--- src/rtl/baud_gen_pkg.sv ---
// Shared constants and helpers for the fractional baud generator.
// Includes the default widths and the 50 MHz divisor table for common baud rates.
package baud_gen_pkg;

  localparam int unsigned OVERSAMPLE_DEF     = 16;
  localparam int unsigned DIV_INT_WIDTH_DEF  = 16;
  localparam int unsigned DIV_FRAC_WIDTH_DEF = 4;

  // Divisors at 50 MHz with 16x oversampling (integer / sixteenths)
  localparam int unsigned DIV_INT_9600    = 325;
  localparam int unsigned DIV_FRAC_9600   = 8;
  localparam int unsigned DIV_INT_19200   = 162;
  localparam int unsigned DIV_FRAC_19200  = 12;
  localparam int unsigned DIV_INT_115200  = 27;
  localparam int unsigned DIV_FRAC_115200 = 2;
  localparam int unsigned DIV_INT_256000  = 12;
  localparam int unsigned DIV_FRAC_256000 = 3;

  typedef enum logic [1:0] {
    BAUD_9600,
    BAUD_19200,
    BAUD_115200,
    BAUD_256000
  } baud_sel_e;

  typedef struct packed {
    logic [DIV_INT_WIDTH_DEF-1:0]  div_int;
    logic [DIV_FRAC_WIDTH_DEF-1:0] div_frac;
  } baud_div_t;

  function automatic baud_div_t baud_div_50mhz(input baud_sel_e sel);
    baud_div_t d;
    d.div_int  = DIV_INT_WIDTH_DEF'(DIV_INT_9600);
    d.div_frac = DIV_FRAC_WIDTH_DEF'(DIV_FRAC_9600);
    case (sel)
      BAUD_19200: begin
        d.div_int  = DIV_INT_WIDTH_DEF'(DIV_INT_19200);
        d.div_frac = DIV_FRAC_WIDTH_DEF'(DIV_FRAC_19200);
      end
      BAUD_115200: begin
        d.div_int  = DIV_INT_WIDTH_DEF'(DIV_INT_115200);
        d.div_frac = DIV_FRAC_WIDTH_DEF'(DIV_FRAC_115200);
      end
      BAUD_256000: begin
        d.div_int  = DIV_INT_WIDTH_DEF'(DIV_INT_256000);
        d.div_frac = DIV_FRAC_WIDTH_DEF'(DIV_FRAC_256000);
      end
      default: ;
    endcase
    return d;
  endfunction

  function automatic int unsigned clog2(input int unsigned v);
    int unsigned r;
    r = 0;
    for (int unsigned i = 0; i < 32; i++) begin
      if ((64'd1 << i) < 64'(v)) r = i + 1;
    end
    return r;
  endfunction

endpackage

--- src/rtl/frac_baud_generator_if.sv ---
// Config/tick bus between the UART register block (master) and the baud generator (slave).
interface frac_baud_generator_if
  import baud_gen_pkg::*;
#(
  parameter int unsigned DIV_INT_WIDTH  = DIV_INT_WIDTH_DEF,
  parameter int unsigned DIV_FRAC_WIDTH = DIV_FRAC_WIDTH_DEF,
  parameter int unsigned PHASE_W        = clog2(OVERSAMPLE_DEF)
);

  logic                      en_i;
  logic [DIV_INT_WIDTH-1:0]  div_int_i;
  logic [DIV_FRAC_WIDTH-1:0] div_frac_i;
  logic                      div_valid_i;
  logic                      div_ready_o;
  logic                      bit_sync_i;
  logic                      sample_en_o;
  logic                      bit_en_o;
  logic                      mid_bit_en_o;
  logic [PHASE_W-1:0]        os_phase_o;

  modport master (
    output en_i, div_int_i, div_frac_i, div_valid_i, bit_sync_i,
    input  div_ready_o, sample_en_o, bit_en_o, mid_bit_en_o, os_phase_o
  );

  modport slave (
    input  en_i, div_int_i, div_frac_i, div_valid_i, bit_sync_i,
    output div_ready_o, sample_en_o, bit_en_o, mid_bit_en_o, os_phase_o
  );

endinterface

--- src/rtl/frac_tick_divider.sv ---
// Fractional clock divider: divisor shadow/handshake, cycle counter and fraction accumulator.
// Emits tick_c on the last cycle of each sample period and a registered sample_en after it.
module frac_tick_divider #(
  parameter int unsigned DIV_INT_WIDTH  = 16,
  parameter int unsigned DIV_FRAC_WIDTH = 4,
  parameter int unsigned RESET_DIV_INT  = 325,
  parameter int unsigned RESET_DIV_FRAC = 8
) (
  input  logic                      clk_i,
  input  logic                      rst_i,
  input  logic                      en,
  input  logic                      sync,
  input  logic [DIV_INT_WIDTH-1:0]  div_int,
  input  logic [DIV_FRAC_WIDTH-1:0] div_frac,
  input  logic                      div_valid,
  output logic                      div_ready,
  output logic                      tick_c,
  output logic                      sample_en
);

  localparam int unsigned CNT_W = DIV_INT_WIDTH + 1;
  localparam logic [DIV_INT_WIDTH-1:0] RST_INT =
    (RESET_DIV_INT == 0) ? DIV_INT_WIDTH'(1) : DIV_INT_WIDTH'(RESET_DIV_INT);
  localparam logic [DIV_FRAC_WIDTH-1:0] RST_FRAC = DIV_FRAC_WIDTH'(RESET_DIV_FRAC);

  logic [DIV_INT_WIDTH-1:0]  div_int_r, shadow_int_r;
  logic [DIV_FRAC_WIDTH-1:0] div_frac_r, shadow_frac_r, frac_acc_r;
  logic                      carry_r, pending_r, ready_r, sample_en_r;
  logic [CNT_W-1:0]          cnt_r, period_c;
  logic [DIV_FRAC_WIDTH:0]   acc_sum_c;
  logic                      capture_c, apply_c;

  // Period stretches by one cycle whenever the last tick's fraction add carried out
  always_comb begin
    period_c  = CNT_W'(div_int_r) + CNT_W'(carry_r);
    acc_sum_c = {1'b0, frac_acc_r} + {1'b0, div_frac_r};
    tick_c    = en && !sync && (cnt_r >= period_c - CNT_W'(1));
    capture_c = div_valid && ready_r;
    apply_c   = pending_r && (!en || sample_en_r);
  end

  always_ff @(posedge clk_i) begin
    if (rst_i) begin
      div_int_r     <= RST_INT;
      div_frac_r    <= RST_FRAC;
      shadow_int_r  <= RST_INT;
      shadow_frac_r <= RST_FRAC;
      frac_acc_r    <= '0;
      carry_r       <= 1'b0;
      cnt_r         <= '0;
      pending_r     <= 1'b0;
      ready_r       <= 1'b1;
      sample_en_r   <= 1'b0;
    end else begin
      sample_en_r <= tick_c;
      if (!en || sync) begin
        cnt_r      <= '0;
        frac_acc_r <= '0;
        carry_r    <= 1'b0;
      end else begin
        cnt_r <= tick_c ? '0 : cnt_r + CNT_W'(1);
        if (apply_c) begin
          frac_acc_r <= '0;
          carry_r    <= 1'b0;
        end else if (tick_c) begin
          {carry_r, frac_acc_r} <= acc_sum_c;
        end
      end
      // New divisor waits in the shadow until a tick boundary (or en low) so no period is cut short
      if (capture_c) begin
        shadow_int_r  <= (div_int == '0) ? DIV_INT_WIDTH'(1) : div_int;
        shadow_frac_r <= div_frac;
        pending_r     <= 1'b1;
        ready_r       <= 1'b0;
      end else if (apply_c) begin
        div_int_r  <= shadow_int_r;
        div_frac_r <= shadow_frac_r;
        pending_r  <= 1'b0;
        ready_r    <= 1'b1;
      end
    end
  end

  assign div_ready = ready_r;
  assign sample_en = sample_en_r;

endmodule

--- src/rtl/frac_baud_generator.sv ---
// Fractional baud generator: oversample tick plus bit-end and mid-bit ticks and the
// oversample phase index, with run-time divisor updates and Rx bit-phase realignment.
module frac_baud_generator
  import baud_gen_pkg::*;
#(
  parameter int unsigned DIV_INT_WIDTH  = DIV_INT_WIDTH_DEF,
  parameter int unsigned DIV_FRAC_WIDTH = DIV_FRAC_WIDTH_DEF,
  parameter int unsigned OVERSAMPLE     = OVERSAMPLE_DEF,
  parameter int unsigned RESET_DIV_INT  = DIV_INT_9600,
  parameter int unsigned RESET_DIV_FRAC = DIV_FRAC_9600
) (
  input  logic                    clk_i,
  input  logic                    rst_i,
  frac_baud_generator_if.slave    bus
);

  localparam int unsigned PHASE_W = clog2(OVERSAMPLE);
  localparam logic [PHASE_W-1:0] PHASE_LAST = PHASE_W'(OVERSAMPLE - 1);
  localparam logic [PHASE_W-1:0] PHASE_MID  = PHASE_W'(OVERSAMPLE / 2);

  logic               tick_c, div_ready, sample_en;
  logic [PHASE_W-1:0] phase_r, phase_inc_c;
  logic               bit_en_r, mid_bit_en_r;

  frac_tick_divider #(
    .DIV_INT_WIDTH  (DIV_INT_WIDTH),
    .DIV_FRAC_WIDTH (DIV_FRAC_WIDTH),
    .RESET_DIV_INT  (RESET_DIV_INT),
    .RESET_DIV_FRAC (RESET_DIV_FRAC)
  ) u_div (
    .clk_i     (clk_i),
    .rst_i     (rst_i),
    .en        (bus.en_i),
    .sync      (bus.bit_sync_i),
    .div_int   (bus.div_int_i),
    .div_frac  (bus.div_frac_i),
    .div_valid (bus.div_valid_i),
    .div_ready (div_ready),
    .tick_c    (tick_c),
    .sample_en (sample_en)
  );

  always_comb phase_inc_c = (phase_r == PHASE_LAST) ? '0 : phase_r + PHASE_W'(1);

  // Phase and bit decodes register alongside sample_en so all ticks line up on one cycle
  always_ff @(posedge clk_i) begin
    if (rst_i) begin
      phase_r      <= '0;
      bit_en_r     <= 1'b0;
      mid_bit_en_r <= 1'b0;
    end else if (!bus.en_i || bus.bit_sync_i) begin
      phase_r      <= '0;
      bit_en_r     <= 1'b0;
      mid_bit_en_r <= 1'b0;
    end else begin
      bit_en_r     <= tick_c && (phase_r == PHASE_LAST);
      mid_bit_en_r <= tick_c && (phase_inc_c == PHASE_MID);
      if (tick_c) phase_r <= phase_inc_c;
    end
  end

  assign bus.div_ready_o  = div_ready;
  assign bus.sample_en_o  = sample_en;
  assign bus.bit_en_o     = bit_en_r;
  assign bus.mid_bit_en_o = mid_bit_en_r;
  assign bus.os_phase_o   = phase_r;

endmodule

--- src/flat_wrapper.sv ---
// flat-port wrapper written by rule: the top's interface ports become plain ports
module frac_baud_generator_flat import baud_gen_pkg::*;
#(
  parameter int unsigned DIV_INT_WIDTH  = DIV_INT_WIDTH_DEF,
  parameter int unsigned DIV_FRAC_WIDTH = DIV_FRAC_WIDTH_DEF,
  parameter int unsigned OVERSAMPLE     = OVERSAMPLE_DEF,
  parameter int unsigned RESET_DIV_INT  = DIV_INT_9600,
  parameter int unsigned RESET_DIV_FRAC = DIV_FRAC_9600
)
  (clk_i, rst_i, bus_en_i, bus_div_int_i, bus_div_frac_i, bus_div_valid_i, bus_bit_sync_i, bus_div_ready_o, bus_sample_en_o, bus_bit_en_o, bus_mid_bit_en_o, bus_os_phase_o);
  frac_baud_generator_if #(.DIV_INT_WIDTH(DIV_INT_WIDTH), .DIV_FRAC_WIDTH(DIV_FRAC_WIDTH), .PHASE_W((4))) bus_i ();
  input  logic clk_i;
  input  logic rst_i;
  input wire logic [$bits(bus_i.en_i)-1:0] bus_en_i;
  input wire logic [$bits(bus_i.div_int_i)-1:0] bus_div_int_i;
  input wire logic [$bits(bus_i.div_frac_i)-1:0] bus_div_frac_i;
  input wire logic [$bits(bus_i.div_valid_i)-1:0] bus_div_valid_i;
  input wire logic [$bits(bus_i.bit_sync_i)-1:0] bus_bit_sync_i;
  output wire logic [$bits(bus_i.div_ready_o)-1:0] bus_div_ready_o;
  output wire logic [$bits(bus_i.sample_en_o)-1:0] bus_sample_en_o;
  output wire logic [$bits(bus_i.bit_en_o)-1:0] bus_bit_en_o;
  output wire logic [$bits(bus_i.mid_bit_en_o)-1:0] bus_mid_bit_en_o;
  output wire logic [$bits(bus_i.os_phase_o)-1:0] bus_os_phase_o;
  assign bus_i.en_i = bus_en_i;
  assign bus_i.div_int_i = bus_div_int_i;
  assign bus_i.div_frac_i = bus_div_frac_i;
  assign bus_i.div_valid_i = bus_div_valid_i;
  assign bus_i.bit_sync_i = bus_bit_sync_i;
  assign bus_div_ready_o = bus_i.div_ready_o;
  assign bus_sample_en_o = bus_i.sample_en_o;
  assign bus_bit_en_o = bus_i.bit_en_o;
  assign bus_mid_bit_en_o = bus_i.mid_bit_en_o;
  assign bus_os_phase_o = bus_i.os_phase_o;
  frac_baud_generator #(.DIV_INT_WIDTH(DIV_INT_WIDTH), .DIV_FRAC_WIDTH(DIV_FRAC_WIDTH), .OVERSAMPLE(OVERSAMPLE), .RESET_DIV_INT(RESET_DIV_INT), .RESET_DIV_FRAC(RESET_DIV_FRAC)) u_core (.clk_i(clk_i), .rst_i(rst_i), .bus(bus_i));
endmodule
--- config.mk ---
export PLATFORM = asap7
export DESIGN_NAME = frac_baud_generator_flat
export DESIGN_NICKNAME = d
export VERILOG_FILES = /design/src/rtl/baud_gen_pkg.sv /design/src/rtl/frac_baud_generator_if.sv /design/src/rtl/frac_tick_divider.sv /design/src/rtl/frac_baud_generator.sv /design/src/flat_wrapper.sv
export SDC_FILE = /design/constraint.sdc
export NUM_CORES = 1
export LEC_CHECK = 0
export BUFFER_PORTS_ARGS = -buffer_cell BUFx2_ASAP7_75t_R
export CORE_MARGIN = 0.75
export CORE_UTILIZATION = 25
export CORNER = TC
export CTS_CLUSTER_DIAMETER = 30
export DETAILED_ROUTE_END_ITERATION = 8
export HOLD_SLACK_MARGIN = 12.0
export PLACE_DENSITY = 0.43
export SKIP_LAST_GASP = 1
export SYNTH_ARGS = -nofsm -noshare
export SYNTH_HDL_FRONTEND = slang
export SYNTH_SLANG_ARGS = --single-unit
export TNS_END_PERCENT = 1
--- constraint.sdc ---
# times in ps, capacitances in fF
create_clock -name clk_i -period 586 [get_ports clk_i]
set_input_delay 29.3 -clock clk_i [delete_from_list [all_inputs] [get_ports clk_i]]
set_output_delay 29.3 -clock clk_i [all_outputs]
set_load 3 [all_outputs]
Word-level counts from Yosys, hierarchy flattened
Index checks and enable logic that the tools add are counted.

word-level totals
  output and inout port bits = 8
  input port bits = 25
  register bits = 71

cells by class
  muxes and demuxes = 6
  eq/ne operators = 2
  $lt $le $gt $ge = 1
  bitwise operators = 1
  add/sub/neg operators = 5
  reductions and logical operators = 16

operators by type and width
  operator                                                              number
  16-bit by 1-bit adder with 17-bit output                              1
  17-bit by 1-bit adder with 17-bit output, second input constant       1
  17-bit greater-or-equal comparator                                    1
  17-bit by 1-bit subtractor with 17-bit output, second input constant  1
  16-bit logical NOT                                                    1
  16-bit 2-to-1 mux                                                     1
  4-bit == test, second input constant                                  2
  1-bit logical AND                                                     6
  3-bit OR reduction                                                    2
  4-bit by 4-bit adder with 5-bit output                                1
  4-bit by 1-bit adder with 4-bit output, second input constant         1
  1-bit 2-to-1 mux                                                      4
  4-bit 2-to-1 mux                                                      1
  1-bit logical NOT                                                     2
  1-bit logical OR                                                      2
  2-bit AND reduction                                                   1
  2-bit nonzero test                                                    1
  2-bit OR reduction                                                    1
  1-bit inverter                                                        1

Depth between registers and ports, before layout
Gate-level depths: netlist of the first run.

  depth in word-level cells = 5
  gate-level depth with buffers = 12
  mapped depth without buffers = 9

By module
From an unflattened synthesis of the first run, not the netlist that was laid out.

unflattened totals
  cells, all modules = 472
  area total of the unflattened synthesis = 60.667 um^2

by module, submodules not included
  module               cells each  area an instance (um^2)  times used
  frac_tick_divider    441         56.527                   1
  frac_baud_generator  31          4.141                    1

Worst setup path after synthesis of the first run
Ideal clock, no wire load.

  path kind = reg2reg
  from = reg u_core.u_div.div_int_r[4]
  to = reg u_core.u_div.frac_acc_r[1]
  required time = 579.2 ps
  data arrival time = 438.5 ps
  stages on the path, launching flop included = 11
  clock period less this slack = 445.2 ps
  slack = 140.8 ps
  cell sequence = DFFHQNx1 -> AND4x2 -> AND4x2 -> AND3x1 -> XNOR2x2 -> OR4x1 -> OR4x1 -> OA21x2 -> BUFx6f -> OR3x1 -> OA211x2

between the ends
  word-level cells in the longest chain between the ends = 4

RTL lines
  item                                           line                     text
  from (decl)                                    frac_tick_divider.sv:26  logic [DIV_INT_WIDTH-1:0] div_int_r, shadow_int_r;
  from (signal assigned)                         frac_tick_divider.sv:76  div_int_r <= shadow_int_r;
  16-bit by 1-bit adder with 17-bit output       frac_tick_divider.sv:35  period_c = CNT_W'(div_int_r) + CNT_W'(carry_r);
  17-bit by 1-bit subtractor with 17-bit output  frac_tick_divider.sv:37  tick_c = en && !sync && (cnt_r >= period_c - CNT_W'(1));
  17-bit greater-or-equal comparator             frac_tick_divider.sv:37
  1-bit logical AND                              frac_tick_divider.sv:37
  to (signal assigned)                           frac_tick_divider.sv:66  {carry_r, frac_acc_r} <= acc_sum_c;
  to (decl)                                      frac_tick_divider.sv:27  logic [DIV_FRAC_WIDTH-1:0] div_frac_r, shadow_frac_r, frac_acc_r;

Every way passes these cells.
A chain may end at the register's enable or synchronous reset.

Worst setup path after layout of the first run
  from = reg u_core.u_div.div_int_r[3]
  to = reg u_core.u_div.cnt_r[15]

between the ends
  word-level cells in the longest chain between the ends = 5

RTL lines
  item                                           line                     text
  16-bit by 1-bit adder with 17-bit output       frac_tick_divider.sv:35
  17-bit by 1-bit subtractor with 17-bit output  frac_tick_divider.sv:37
  17-bit greater-or-equal comparator             frac_tick_divider.sv:37
  1-bit logical AND                              frac_tick_divider.sv:37
  3-bit OR reduction (no source line)            --
  to (signal assigned)                           frac_tick_divider.sv:61  cnt_r <= tick_c ? '0 : cnt_r + CNT_W'(1);
  to (decl)                                      frac_tick_divider.sv:29  logic [CNT_W-1:0] cnt_r, period_c;

Every way passes these cells.

==> impl_results.md, run 1 <==
* Final period utilization at 82.8%
* Placer Congestion at 0.526
* Wire per inst at about 1.8 um
* Syn Nets at about 470
* Main synth FF type: DFFHQNx1
* # IOs at 33
* M4 Wirelength at 48 um
* Tot Pwr at 324 uW
* Crit path kind: reg -> reg
* Vias at 3,922
* Mean Syn Cell Area at 0.127 um2
* DR vias/cell at between 6 and 7
* Hold Path Class: in -> reg
* Critical Path Max Stage Delay at 85 ps
* # rows at 55
* Remaining routing DRC violations at 0
* CP required at about 650 ps
* Critical Path Fanout Max at 14
* Vias in the first global route at 3,634
* WL M2 at ~510 um
* Setup total negative slack at 0 ps
* Worst Setup End Kind: register
* Total CTS buffers at 9
* # clock sinks at around 70
* Cells after synthesis at approximately 440
* First-pass GRT wire length at 1750 um
* Post-synthesis compound-gate area fraction at 22.7%
* Area of the multi-input gates at 31.1 um2
* Power Density at 4970 nW/um2
* Peak supply drop at 1.59 mV
* RSZ-0062 raised after global routing: false
* Post-synth top area cell: DFFHQNx1
* Largest net degree at the start of global routing at 37
* GRT Total Usage at under 10%
* Adder and majority gate portion of the synthesized area at 1.32%
* Synth warn at 1
* Tmin final at 485 ps
* Unique masters post-synth at 38
* FF-to-FF End: u_core.u_div.cnt_r[15]$_SDFF_PP0_
* Setup crit end: u_core.u_div.cnt_r[15]$_SDFF_PP0_
* Final setup fails at 0
* Max clock buf depth at 2
* Grt ovf at 0
* CTS tree: done
* Die width at 16.5 um
* Remaining antenna violation count after routing at 0
* Outcome: complete, no violations
* Critical path startpoint: u_core.u_div.div_int_r[3]$_SDFFE_PP0P_
* Worst Tran Pin Value at 236 ps
* Fillcell total at 1,031
* Max_cap viols at 0
* Setup bufs post-CTS at 0
* Post-synth ARST share at 0%
* Final Util at 29.3%
* Clock tree root buffer cell: BUFx4
* Worst slew margin at 26.3%
* H-tree depth at 3
* Crit path max-delay cell type: DFFHQNx1
* Worst-skew pair later-pin latency at approximately 65 ps
* Commonest non-fill, non-tap cell in the layout: DFFHQNx1
* Critical path cell sequence: AND4x2 > AND4x2 > AND3x1 > XNOR2x2 > OR4x1 > OR4x1 > OA21x2 > AND2x2 > AND2x2
* Die Y at roughly 16 um
* Register area share after synthesis at a little under two fifths
* Depth of the most critical reg-to-reg path at 9
* Fmax at 2060 MHz
* Placed Cells at around 560
* Post-cts resize count at 0
* Mapped Area at 56.2 um2
* Initial Utilization at about a quarter
* IO Port Bufs at 32
* CTS Hold Bufs at 38
* Net count reported at finish at 530
* Leakage at 60.5 nW
* Setup ws final at 101 ps
* FF+latch area at between 20 and 25 um2
* Final WL at around 1100 um
* Largest family of logic cells by synthesized area: simple AND/OR/NAND/NOR gates
* Most frequent cells in the layout: DFFHQNx1, BUFx2, INVx1
* FF+latch count, synth at 71
* Worst flop-to-flop path startpoint: u_core.u_div.div_int_r[3]$_SDFFE_PP0P_
* FF-to-FF setup slack at slightly above 100 ps
* DRT iter0 DRCs at 67
* Dpl hpwl at approximately 790 um
* Final hold vios at 0
* N_diodes at 0
* CORE AREA at 222 um2
* Synth-to-Final Area Change at 16.0%
* Arrival time of the worst setup path at 546 ps
* Simple-gate share of the synthesized area at 25.9%
* Slew Limit Fails at 0
* Routed length on M3 at roughly 520 um
* CP Launch Type: register
* Share of cells above drive strength 1 at between 30% and 40%
* Post-synthesis xor/xnor area fraction at about 5.4%
* Fin Clk Skew at 4.71 ps
* Area share of the largest cell type after synthesis at 36.9%
* Die area at 272 um2
* CTS clock-pin slew for the worst setup and hold paths at 24 ps
* Synth area leaders: DFFHQNx1, OA211x2, NAND2x1
* Fin cells at 616
* Pre-CTS setup slack at 105 ps
* TritonRoute pass-1 iters at 2
## synth_stat cells (2+ instances only)
cell type  number
DFFHQNx1       71
INVx1          57
NAND2x1        44
OA211x2        40
AO21x1         39
AND3x1         27
AND2x2         22
BUFx2          20
OR2x2          13
OR3x1          13
XNOR2x2        13
NOR2x1          9
OR4x1           8
OAI21x1         7
XOR2x2          6
AND4x1          5
AND4x2          5
AOI21x1         5
AO221x1         4
OA21x2          4
AOI221x1        3
FAx1            3
NAND3x1         3
OAI22x1         3
OR5x1           3
AOI211x1        2
BUFx3           2
BUFx6f          2
## worst min-delay path by stage
stage                                                     start                                         end  depth (start not counted)
after global routing                          bus_div_frac_i[3]  u_core.u_div.shadow_frac_r[3]$_SDFFE_PP1P_                          4
after global placement    u_core.bus.os_phase_o[3]$_SDFFE_PP0P_          u_core.bus.mid_bit_en_o$_SDFF_PP0_                          1
final                                         bus_div_frac_i[3]  u_core.u_div.shadow_frac_r[3]$_SDFFE_PP1P_                          4
after CTS                                     bus_div_frac_i[3]  u_core.u_div.shadow_frac_r[3]$_SDFFE_PP1P_                          4
after detailed placement  u_core.bus.os_phase_o[3]$_SDFFE_PP0P_          u_core.bus.mid_bit_en_o$_SDFF_PP0_                          1
after floorplan                                           rst_i         u_core.u_div.div_ready$_SDFFE_PP1P_                          1
## metrics by stage
step                      hold slack (ps)  area (um2)
after floorplan                      35.0        56.2
after global placement               58.8        60.0
after detailed placement             59.4        60.0
after CTS                            19.4        65.2
after global routing                 17.6        65.2
final                                21.7        65.2
## flip-flops by register name, summed over array words and instances (netlist names)
name and cells:
u_core.bus.mid_bit_en_o 1, u_core.u_div.div_int_r 16, u_core.u_div.shadow_int_r 16, u_core.u_div.shadow_frac_r 4
u_core.bus.bit_en_o 1, u_core.bus.os_phase_o 4, u_core.u_div.div_frac_r 4, u_core.u_div.sample_en 1
u_core.u_div.cnt_r 17, u_core.u_div.pending_r 1, u_core.u_div.frac_acc_r 4, u_core.u_div.carry_r 1
u_core.u_div.div_ready 1
## layout make-up
class / instances / area share [%]
Multi-Input combinational cell: 291 / 47.7
Clock inverter: 1 / 0.179
Sequential cell: 71 / 31.8
Inverter: 57 / 3.83
Clock buffer: 14 / 3.56
Timing Repair Buffer: 72 / 8.10
Tap cell: 110 / 4.92
## where the power goes
group / internal, mW / switching, mW / leakage, nW
Clock: 0.0799 / 0.0539 / 3.41
Sequential: 0.149 / 0.00410 / 15.7
Combinational: 0.0196 / 0.0169 / 41.4
Total: 0.249 / 0.0750 / 60.5
## routing by layer
metal	track usage, %	vias to the layer above	part of all wire, %
M7	0	-	0
M4	1.66	21	4.4
M5	1.54	0	1.8
M3	9.64	124	47
M1	-	1633	-
M6	0	0	0
M2	12.2	2144	46
## worst max-delay path, delay by kind of cell, from the launching register on
kind | cells | cell delay, ps
and+or+nand+nor | 7 | 311
xor gates and xnor gates | 1 | 37
AOI/OAI and AO/OA | 1 | 45
DFF | 1 | 85
## logic make-up after synthesis
kind of cell / count (synthesis)
AND/OR/NAND/NOR: 156
adder cells (fa/ha/maj): 4
AO/OA/AOI/OAI: 112
flip-flops: 71
buffers and inverters: 81
XOR/XNOR: 19
No activity file was read; power rests on OpenSTA's default activity.
==> inputs of run 2 (changes only) <==
--- a/config.mk
+++ b/config.mk
@@ -5,6 +5,7 @@
 export SDC_FILE = /design/constraint.sdc
 export NUM_CORES = 1
 export LEC_CHECK = 0
+export ABC_AREA = 1
 export BUFFER_PORTS_ARGS = -buffer_cell BUFx2_ASAP7_75t_R
 export CORE_MARGIN = 0.75
 export CORE_UTILIZATION = 25
@@ -12,7 +13,7 @@
 export CTS_CLUSTER_DIAMETER = 30
 export DETAILED_ROUTE_END_ITERATION = 8
 export HOLD_SLACK_MARGIN = 12.0
-export PLACE_DENSITY = 0.43
+export PLACE_DENSITY = 0.44
 export SKIP_LAST_GASP = 1
 export SYNTH_ARGS = -nofsm -noshare
 export SYNTH_HDL_FRONTEND = slang
==> constraint.sdc (replaced) <==
# times in ps, capacitances in fF
create_clock -name clk_i -period 435 [get_ports clk_i]
set_input_delay 21.75 -clock clk_i [delete_from_list [all_inputs] [get_ports clk_i]]
set_output_delay 21.75 -clock clk_i [all_outputs]
set_load 3 [all_outputs]
==> run 2 against run 1 <==
  * Total power up 27%
  * Utilization up 0.55 points
  * Critical endpoint is now u_core.bus.os_phase_o[2]$_SDFFE_PP0P_
  * Synthesized cell count up 21%
  * Highest routed layer unchanged
==> impl_results.md, run 2 <==
* Initial Utilization at 25.3% (about the same)
* Outcome: complete, no violations
* Die width at 17.9 um (+8.4%)
* CTS clock-pin slew for the worst setup and hold paths at 24 ps (about the same)
* Setup total negative slack at 0 ps (unchanged)
* GRT Total Usage at 4.95% (-0.16 points)
* Largest net degree at the start of global routing at 32 (-14%)
* CP Launch Type: register
* CP required at 495 ps (-152 ps)
* Crit path kind: reg -> reg
* Worst Tran Pin Value at 119 ps (-117 ps)
* Placed Cells at 693 (+23%)
* Crit path max-delay cell type: DFFHQNx1
* Most frequent cells in the layout: INVx1, BUFx2, DFFHQNx1
* Fmax at 2390 MHz (+16%)
* # rows at 60 (+9.1%)
* Vias at 4,529 (+15%)
* Critical Path Max Stage Delay at 69 ps (-15 ps)
* Leakage at 73.4 nW (+21%)
* DRT iter0 DRCs at 70 (+4.5%)
* CP top delay family: simple AND/OR/NAND/NOR gates
* Unique masters post-synth at 34 (-11%)
* Fin Clk Skew at 4.76 ps (+0.0510 ps)
* Max FFs per register at 17 (unchanged)
* Total CTS buffers at 9 (unchanged)
* DP Area at 73.2 um2 (+22%)
* CP Buf/Inv Count at 2 (+2)
* Die Y at 17.9 um (+8.4%)
* Max clock buf depth at 2 (unchanged)
* Critical path cell sequence: NAND2x1 > NOR2x2 > BUFx3 > NAND3x2 > XOR2x2 > XOR2x2 > NOR2x1 > NAND2x1 > NOR2x1 > AOI21x1 > AOI21x1 > BUFx3 > NAND2x1 > AOI21x1
* # IOs at 33 (unchanged)
* Final period utilization at 96.2% (+13 points)
* Net count reported at finish at 673 (+27%)
* Slew Limit Fails at 0 (unchanged)
* RSZ-0062 raised after global routing: true
* FF+latch count, synth at 71 (unchanged)
* Synth area leaders: DFFHQNx1, AOI21x1, XOR2x2
* Most common cell in the netlist: INVx1
* Grt ovf at 0 (unchanged)
* Worst slew margin at 62.7% (+36 points)
* Max_cap viols at 0 (unchanged)
* CORE AREA at 265 um2 (+19%)
* Register area share after synthesis at 30.9% (-6.0 points)
* Worst-skew pair later-pin latency at 65 ps (about the same)
* TritonRoute pass-1 iters at 3 (+1)
* Final Util at 29.9% (+0.55 points)
* Dpl hpwl at 986 um (+24%)
* Peak supply drop at 1.69 mV (+6.6%)
* Remaining antenna violation count after routing at 0 (unchanged)
* Largest registers: u_core.u_div.cnt_r: 17 flops, u_core.u_div.div_int_r: 16 flops, u_core.u_div.shadow_int_r: 16 flops
* Die area at 320 um2 (+18%)
* Finished Cell Area at 79.2 um2 (+22%)
* Final setup fails at 0 (unchanged)
* # clock sinks at 71 (unchanged)
* Post-synth top area cell: DFFHQNx1
* Synth-to-Final Area Change at 18.2%
* Routed length on M3 at 597 um (+15%)
* Mean Syn Cell Area at 0.125 um2 (-1.4%)
* Worst Setup End Kind: register
* Share of cells above drive strength 1 at 38.5% (-0.27 points)
* Vias in the first global route at 4,340 (+19%)
* Tmin final at 418 ps (-66.7 ps)
* Power Density at 5200 nW/um2 (+4.6%)
* Main synth FF type: DFFHQNx1
* Fin cells at 770 (+25%)
* IO Port Bufs at 32 (unchanged)
* Placer Congestion at 0.539 (+2.6%)
* Wire per inst at 1.61 um (-9.3%)
* Arrival time of the worst setup path at 478 ps (-68 ps)
* First-pass GRT wire length at 2030 um (+16%)
* Commonest cells post-synth: INVx1, DFFHQNx1, NAND2x1, NOR2x1, AOI21x1
* Final WL at 1240 um (+13%)
* N_diodes at 0 (unchanged)
* Final hold vios at 0 (unchanged)
* Critical Path Fanout Max at 7 (-7)
* Area share of the largest cell type after synthesis at 30.9% (-6.0 points)
* DR vias/cell at 5.88 (-7.6%)
* Synth warn at 1 (unchanged)
* H-tree depth at 3 (unchanged)
* M4 Wirelength at 37 um (-23%)
* Top reg by flops: u_core.u_div.cnt_r
* Cells after synthesis at 536 (+21%)
* Remaining routing DRC violations at 0 (unchanged)
* Syn Nets at 564 (+20%)
* Mapped Area at 67.0 um2 (+19%)
* Hold Path Class: in -> reg
* Post-synth ARST share at 0% (unchanged)
* WL M2 at 569 um (+13%)
* CTS tree: done
* Clock tree root buffer cell: BUFx4
## run 2: cell types whose count changed after synthesis, sizes merged, moves of 20 or more
cell	previous run	this run
AND3	28	8
AO21	39	10
AOI21	5	42
INV	57	93
NOR2	9	68
OA21	4	38
OA211	40	0
OAI21	7	35
XOR2	6	29
## run 2: path summary, 6_finish.rpt
path / start / endpoint / slack [ps] / depth (start not counted)
hold reg to reg: u_core.u_div.div_frac_r[1]$_SDFFE_PP0P_ / u_core.u_div.div_frac_r[1]$_SDFFE_PP0P_ / 54 / 1
setup / recovery: u_core.u_div.div_int_r[6]$_SDFFE_PP1P_ / u_core.bus.os_phase_o[2]$_SDFFE_PP0P_ / 17 / 14
setup reg to reg: u_core.u_div.div_int_r[6]$_SDFFE_PP1P_ / u_core.bus.os_phase_o[2]$_SDFFE_PP0P_ / 17 / 14
hold / removal: rst_i / u_core.u_div.div_int_r[0]$_SDFFE_PP1P_ / 22 / 2
## run 2: timing repair
item,4_1_cts,5_1_grt
setup buffers,0,3
setup endpoints to repair,0,24
hold endpoints to repair,23,0
hold buffers,58,0
resized for setup,0,2
## run 2: stage by stage
step	power, mW	setup slack [ps]	hold WS, ps
3_3_place_gp	0.286	12.1	45.1
5_1_grt	0.426	-1.71	18.8
6_report	0.412	16.7	21.6
4_1_cts	0.414	5.06	19.2
2_1_floorplan	0.275	14.1	26.7
3_5_place_dp	0.287	6.83	45.5
## run 2: area by class of cell
type | instances | area, um2
clock inverters | 5 | 0.408
inverters | 93 | 4.08
flip-flops and latches | 71 | 20.7
clock buffers | 11 | 1.06
fillers | 1262 | 186
multi-input cells | 355 | 40.6
repair buffers | 115 | 8.84
well taps | 120 | 3.50
## run 2: routing by layer
metal	track usage (%)	share of wire, %
M3	9.67	48
M4	0.977	3.0
M7	0	0
M2	11.8	46
M6	0	0
M5	1.70	2.7
## run 2: logic make-up after synthesis
| kind of cell | Yosys count | share of synthesized area, % |
|---|---|---|
| XOR/XNOR | 31 | 7.44 |
| AND/OR/NAND/NOR | 184 | 29.1 |
| buffers and inverters | 110 | 8.59 |
| adder cells (fa/ha/maj) | 5 | 1.30 |
| flip-flops | 71 | 30.9 |
| AO/OA/AOI/OAI | 135 | 22.6 |
## run 2: report_power, final
part	internal (mW)	switching, mW	total, mW
Clock	0.0471	0.0761	0.123
Sequential	0.203	0.00531	0.208
Combinational	0.0369	0.0431	0.0801
Total	0.287	0.125	0.412
==> inputs of run 3 (changes only) <==
--- a/config.mk
+++ b/config.mk
@@ -10,6 +10,7 @@
 export CORE_MARGIN = 0.75
 export CORE_UTILIZATION = 25
 export CORNER = TC
+export CTS_BUF_LIST = BUFx16f_ASAP7_75t_R
 export CTS_CLUSTER_DIAMETER = 30
 export DETAILED_ROUTE_END_ITERATION = 8
 export HOLD_SLACK_MARGIN = 12.0
==> run 3 against run 2 <==
  * Final cell count is 4.8% lower
  * Final area is 1.1% lower
  * Clock-buffer cell count decreased by 2
  * Via count shrank 4.2%
  * Sequential power is 2% higher
  * Sequential cell count unchanged
  * Die area unchanged
  * Highest routed layer unchanged
==> impl_results.md, run 3 (same netlist as run 2, synthesis figures left out) <==
* Arrival time of the worst setup path at 452 ps (-27 ps)
* Dpl hpwl at 986 um (unchanged)
* RSZ-0062 raised after global routing: true
* TritonRoute pass-1 iters at 3 (unchanged)
* # rows at 60 (unchanged)
* CP required at 467 ps (-28 ps)
* Die width at 17.9 um (unchanged)
* First-pass GRT wire length at 1990 um (-2.2%)
* Routed length on M3 at 583 um (-2.3%)
* # clock sinks at 71 (unchanged)
* Share of cells above drive strength 1 at 34.3% (-4.2 points)
* Die Y at 17.9 um (unchanged)
* Vias in the first global route at 4,196 (-3.3%)
* Wire per inst at 1.65 um (+3.0%)
* Tmin final at 419 ps (+1.05 ps)
* Clock tree root buffer cell: BUFx16f
* Top reg by flops: u_core.u_div.cnt_r
* IO Port Bufs at 32 (unchanged)
* Finished Cell Area at 78.4 um2 (-1.1%)
* DRT iter0 DRCs at 53 (-24%)
* Final hold vios at 0 (unchanged)
* Min Hold Slack at 15.1 ps (-6.49 ps)
* Worst slew margin at 62.5% (-0.23 points)
* Vias at 4,340 (-4.2%)
* Final WL at 1210 um (-1.9%)
* Highest metal used: M5
* Commonest non-fill, non-tap cell in the layout: INVx1
* Placed Cells at 693 (unchanged)
* Final period utilization at 96.4% (+0.24 points)
* Remaining routing DRC violations at 0 (unchanged)
* DR vias/cell at 5.92 (+0.66%)
* Crit path max-delay cell type: DFFHQNx1
* Hold Path Class: in -> reg
* Slew Limit Fails at 0 (unchanged)
* Setup ws final at 15.7 ps (-1.05 ps)
* GRT Total Usage at 4.86% (-0.088 points)
* Worst Setup End Kind: register
* Pre-CTS setup slack at 6.83 ps (unchanged)
* Fmax at 2380 MHz (-0.25%)
* CP Buf/Inv Count at 4 (+2)
* Worst-skew pair later-pin latency at 49 ps (-16 ps)
* Power Density at 6690 nW/um2 (+29%)
* Critical Path Fanout Max at 7 (unchanged)
* Max clock buf depth at 2 (unchanged)
* Largest registers: u_core.u_div.cnt_r: 17 flops, u_core.u_div.div_int_r: 16 flops, u_core.u_div.shadow_int_r: 16 flops
* WL M2 at 560 um (-1.6%)
* Initial Utilization at 25.3% (unchanged)
* Final setup fails at 0 (unchanged)
* CTS clock-pin slew for the worst setup and hold paths at 13 ps (-12 ps)
* Critical path cell sequence: NAND2x2 > NOR2x2 > BUFx4f > AND2x4 > NAND2x2 > AOI21x1 > INVx1 > AOI21x1 > NAND2x1 > INVx1 > AOI21x1 > OAI21x1 > OR3x1 > BUFx3 > NOR2x1
* Fin cells at 733 (-4.8%)
* H-tree depth at 3 (unchanged)
* Outcome: complete, no violations
* CP top delay family: simple AND/OR/NAND/NOR gates
* CTS tree: done
* # IOs at 33 (unchanged)
* Net count reported at finish at 636 (-5.5%)
* Critical Path Max Stage Delay at 70 ps (about the same)
* CORE AREA at 265 um2 (unchanged)
* N_diodes at 0 (unchanged)
* Largest net degree at the start of global routing at 32 (unchanged)
* Crit path kind: reg -> reg
* Most numerous cell on the critical path: AOI21x1
* Synth-to-Final Area Change at 16.9%
* Remaining antenna violation count after routing at 0 (unchanged)
* Placer Congestion at 0.539 (unchanged)
* CP Launch Type: register
* Peak supply drop at 2.34 mV (+39%)
* Most frequent cells in the layout: INVx1, DFFHQNx1, BUFx2
* Die area at 320 um2 (unchanged)
* Max_cap viols at 0 (unchanged)
* Total CTS buffers at 9 (unchanged)
* Fin Clk Skew at 5.13 ps (+0.374 ps)
* Leakage at 73.9 nW (+0.70%)
* Worst Tran Pin Value at 120 ps (+0.745 ps)
* M4 Wirelength at 40 um (+8.1%)
* Final Util at 29.6% (-0.32 points)
* Max FFs per register at 17 (unchanged)
* Grt ovf at 0 (unchanged)
* DP Area at 73.2 um2 (unchanged)
-- run 3: path summary, 6_finish.rpt --
check	startpoint	to	slack (ps)	cells after the start
worst min-delay path	bus_div_int_i[9]	u_core.u_div.shadow_int_r[9]$_SDFFE_PP0P_	15	3
worst min register to register	u_core.u_div.div_frac_r[1]$_SDFFE_PP0P_	u_core.u_div.div_frac_r[1]$_SDFFE_PP0P_	54	1
worst max-delay path	u_core.u_div.div_int_r[1]$_SDFFE_PP0P_	u_core.u_div.cnt_r[5]$_SDFF_PP0_	16	15
worst max register to register	u_core.u_div.div_int_r[1]$_SDFFE_PP0P_	u_core.u_div.cnt_r[5]$_SDFF_PP0_	16	15
-- run 3: what timing repair did --
item                                   in CTS  in global routing
hold buffers                               21                  0
gates resized for setup                     0                  1
setup buffers                               0                  3
setup endpoints to repair                   0                 23
endpoints found under the hold margin      16                  0
-- run 3: worst reg2reg max path, stage delays in order (launching register included) --
cell and delay [ps]:
DFFHQNx1 70, NAND2x2 25, NOR2x2 24, BUFx4f 33, AND2x4 28, NAND2x2 22, AOI21x1 22, INVx1 15
AOI21x1 17, NAND2x1 22, INVx1 13, AOI21x1 15, OAI21x1 14, OR3x1 37, BUFx3 32, NOR2x1 15
-- run 3: report_power, final --
| group | total (mW) | switching [mW] | leakage (nW) | internal, mW |
|---|---|---|---|---|
| sequential | 0.212 | 0.00530 | 15.7 | 0.207 |
| combinational | 0.0733 | 0.0414 | 53.1 | 0.0318 |
| clock | 0.239 | 0.0919 | 5.12 | 0.148 |
| total | 0.525 | 0.139 | 73.9 | 0.386 |
-- run 3: metal layers --
metal / global-route usage, % / vias to the layer above
M1: - / 1836
M5: 1.62 / 0
M6: 0 / 0
M3: 9.44 / 102
M2: 11.7 / 2376
M7: 0 / -
M4: 0.965 / 26
-- run 3: layout make-up --
type,count,area [um2]
clock buffer,9,2.89
clock inverter,7,0.496
fill,1231,187
inverter,93,4.08
multi-input combinational,355,40.6
sequential,71,20.7
tap,120,3.50
timing repair buffer,78,6.14
-- run 3: per-stage QoR --
stage | TNS, ps | power (mW)
2_1_floorplan | 0 | 0.275
6_report | 0 | 0.525
4_1_cts | 0 | 0.529
5_1_grt | -1.49 | 0.540
3_5_place_dp | 0 | 0.287
3_3_place_gp | 0 | 0.286
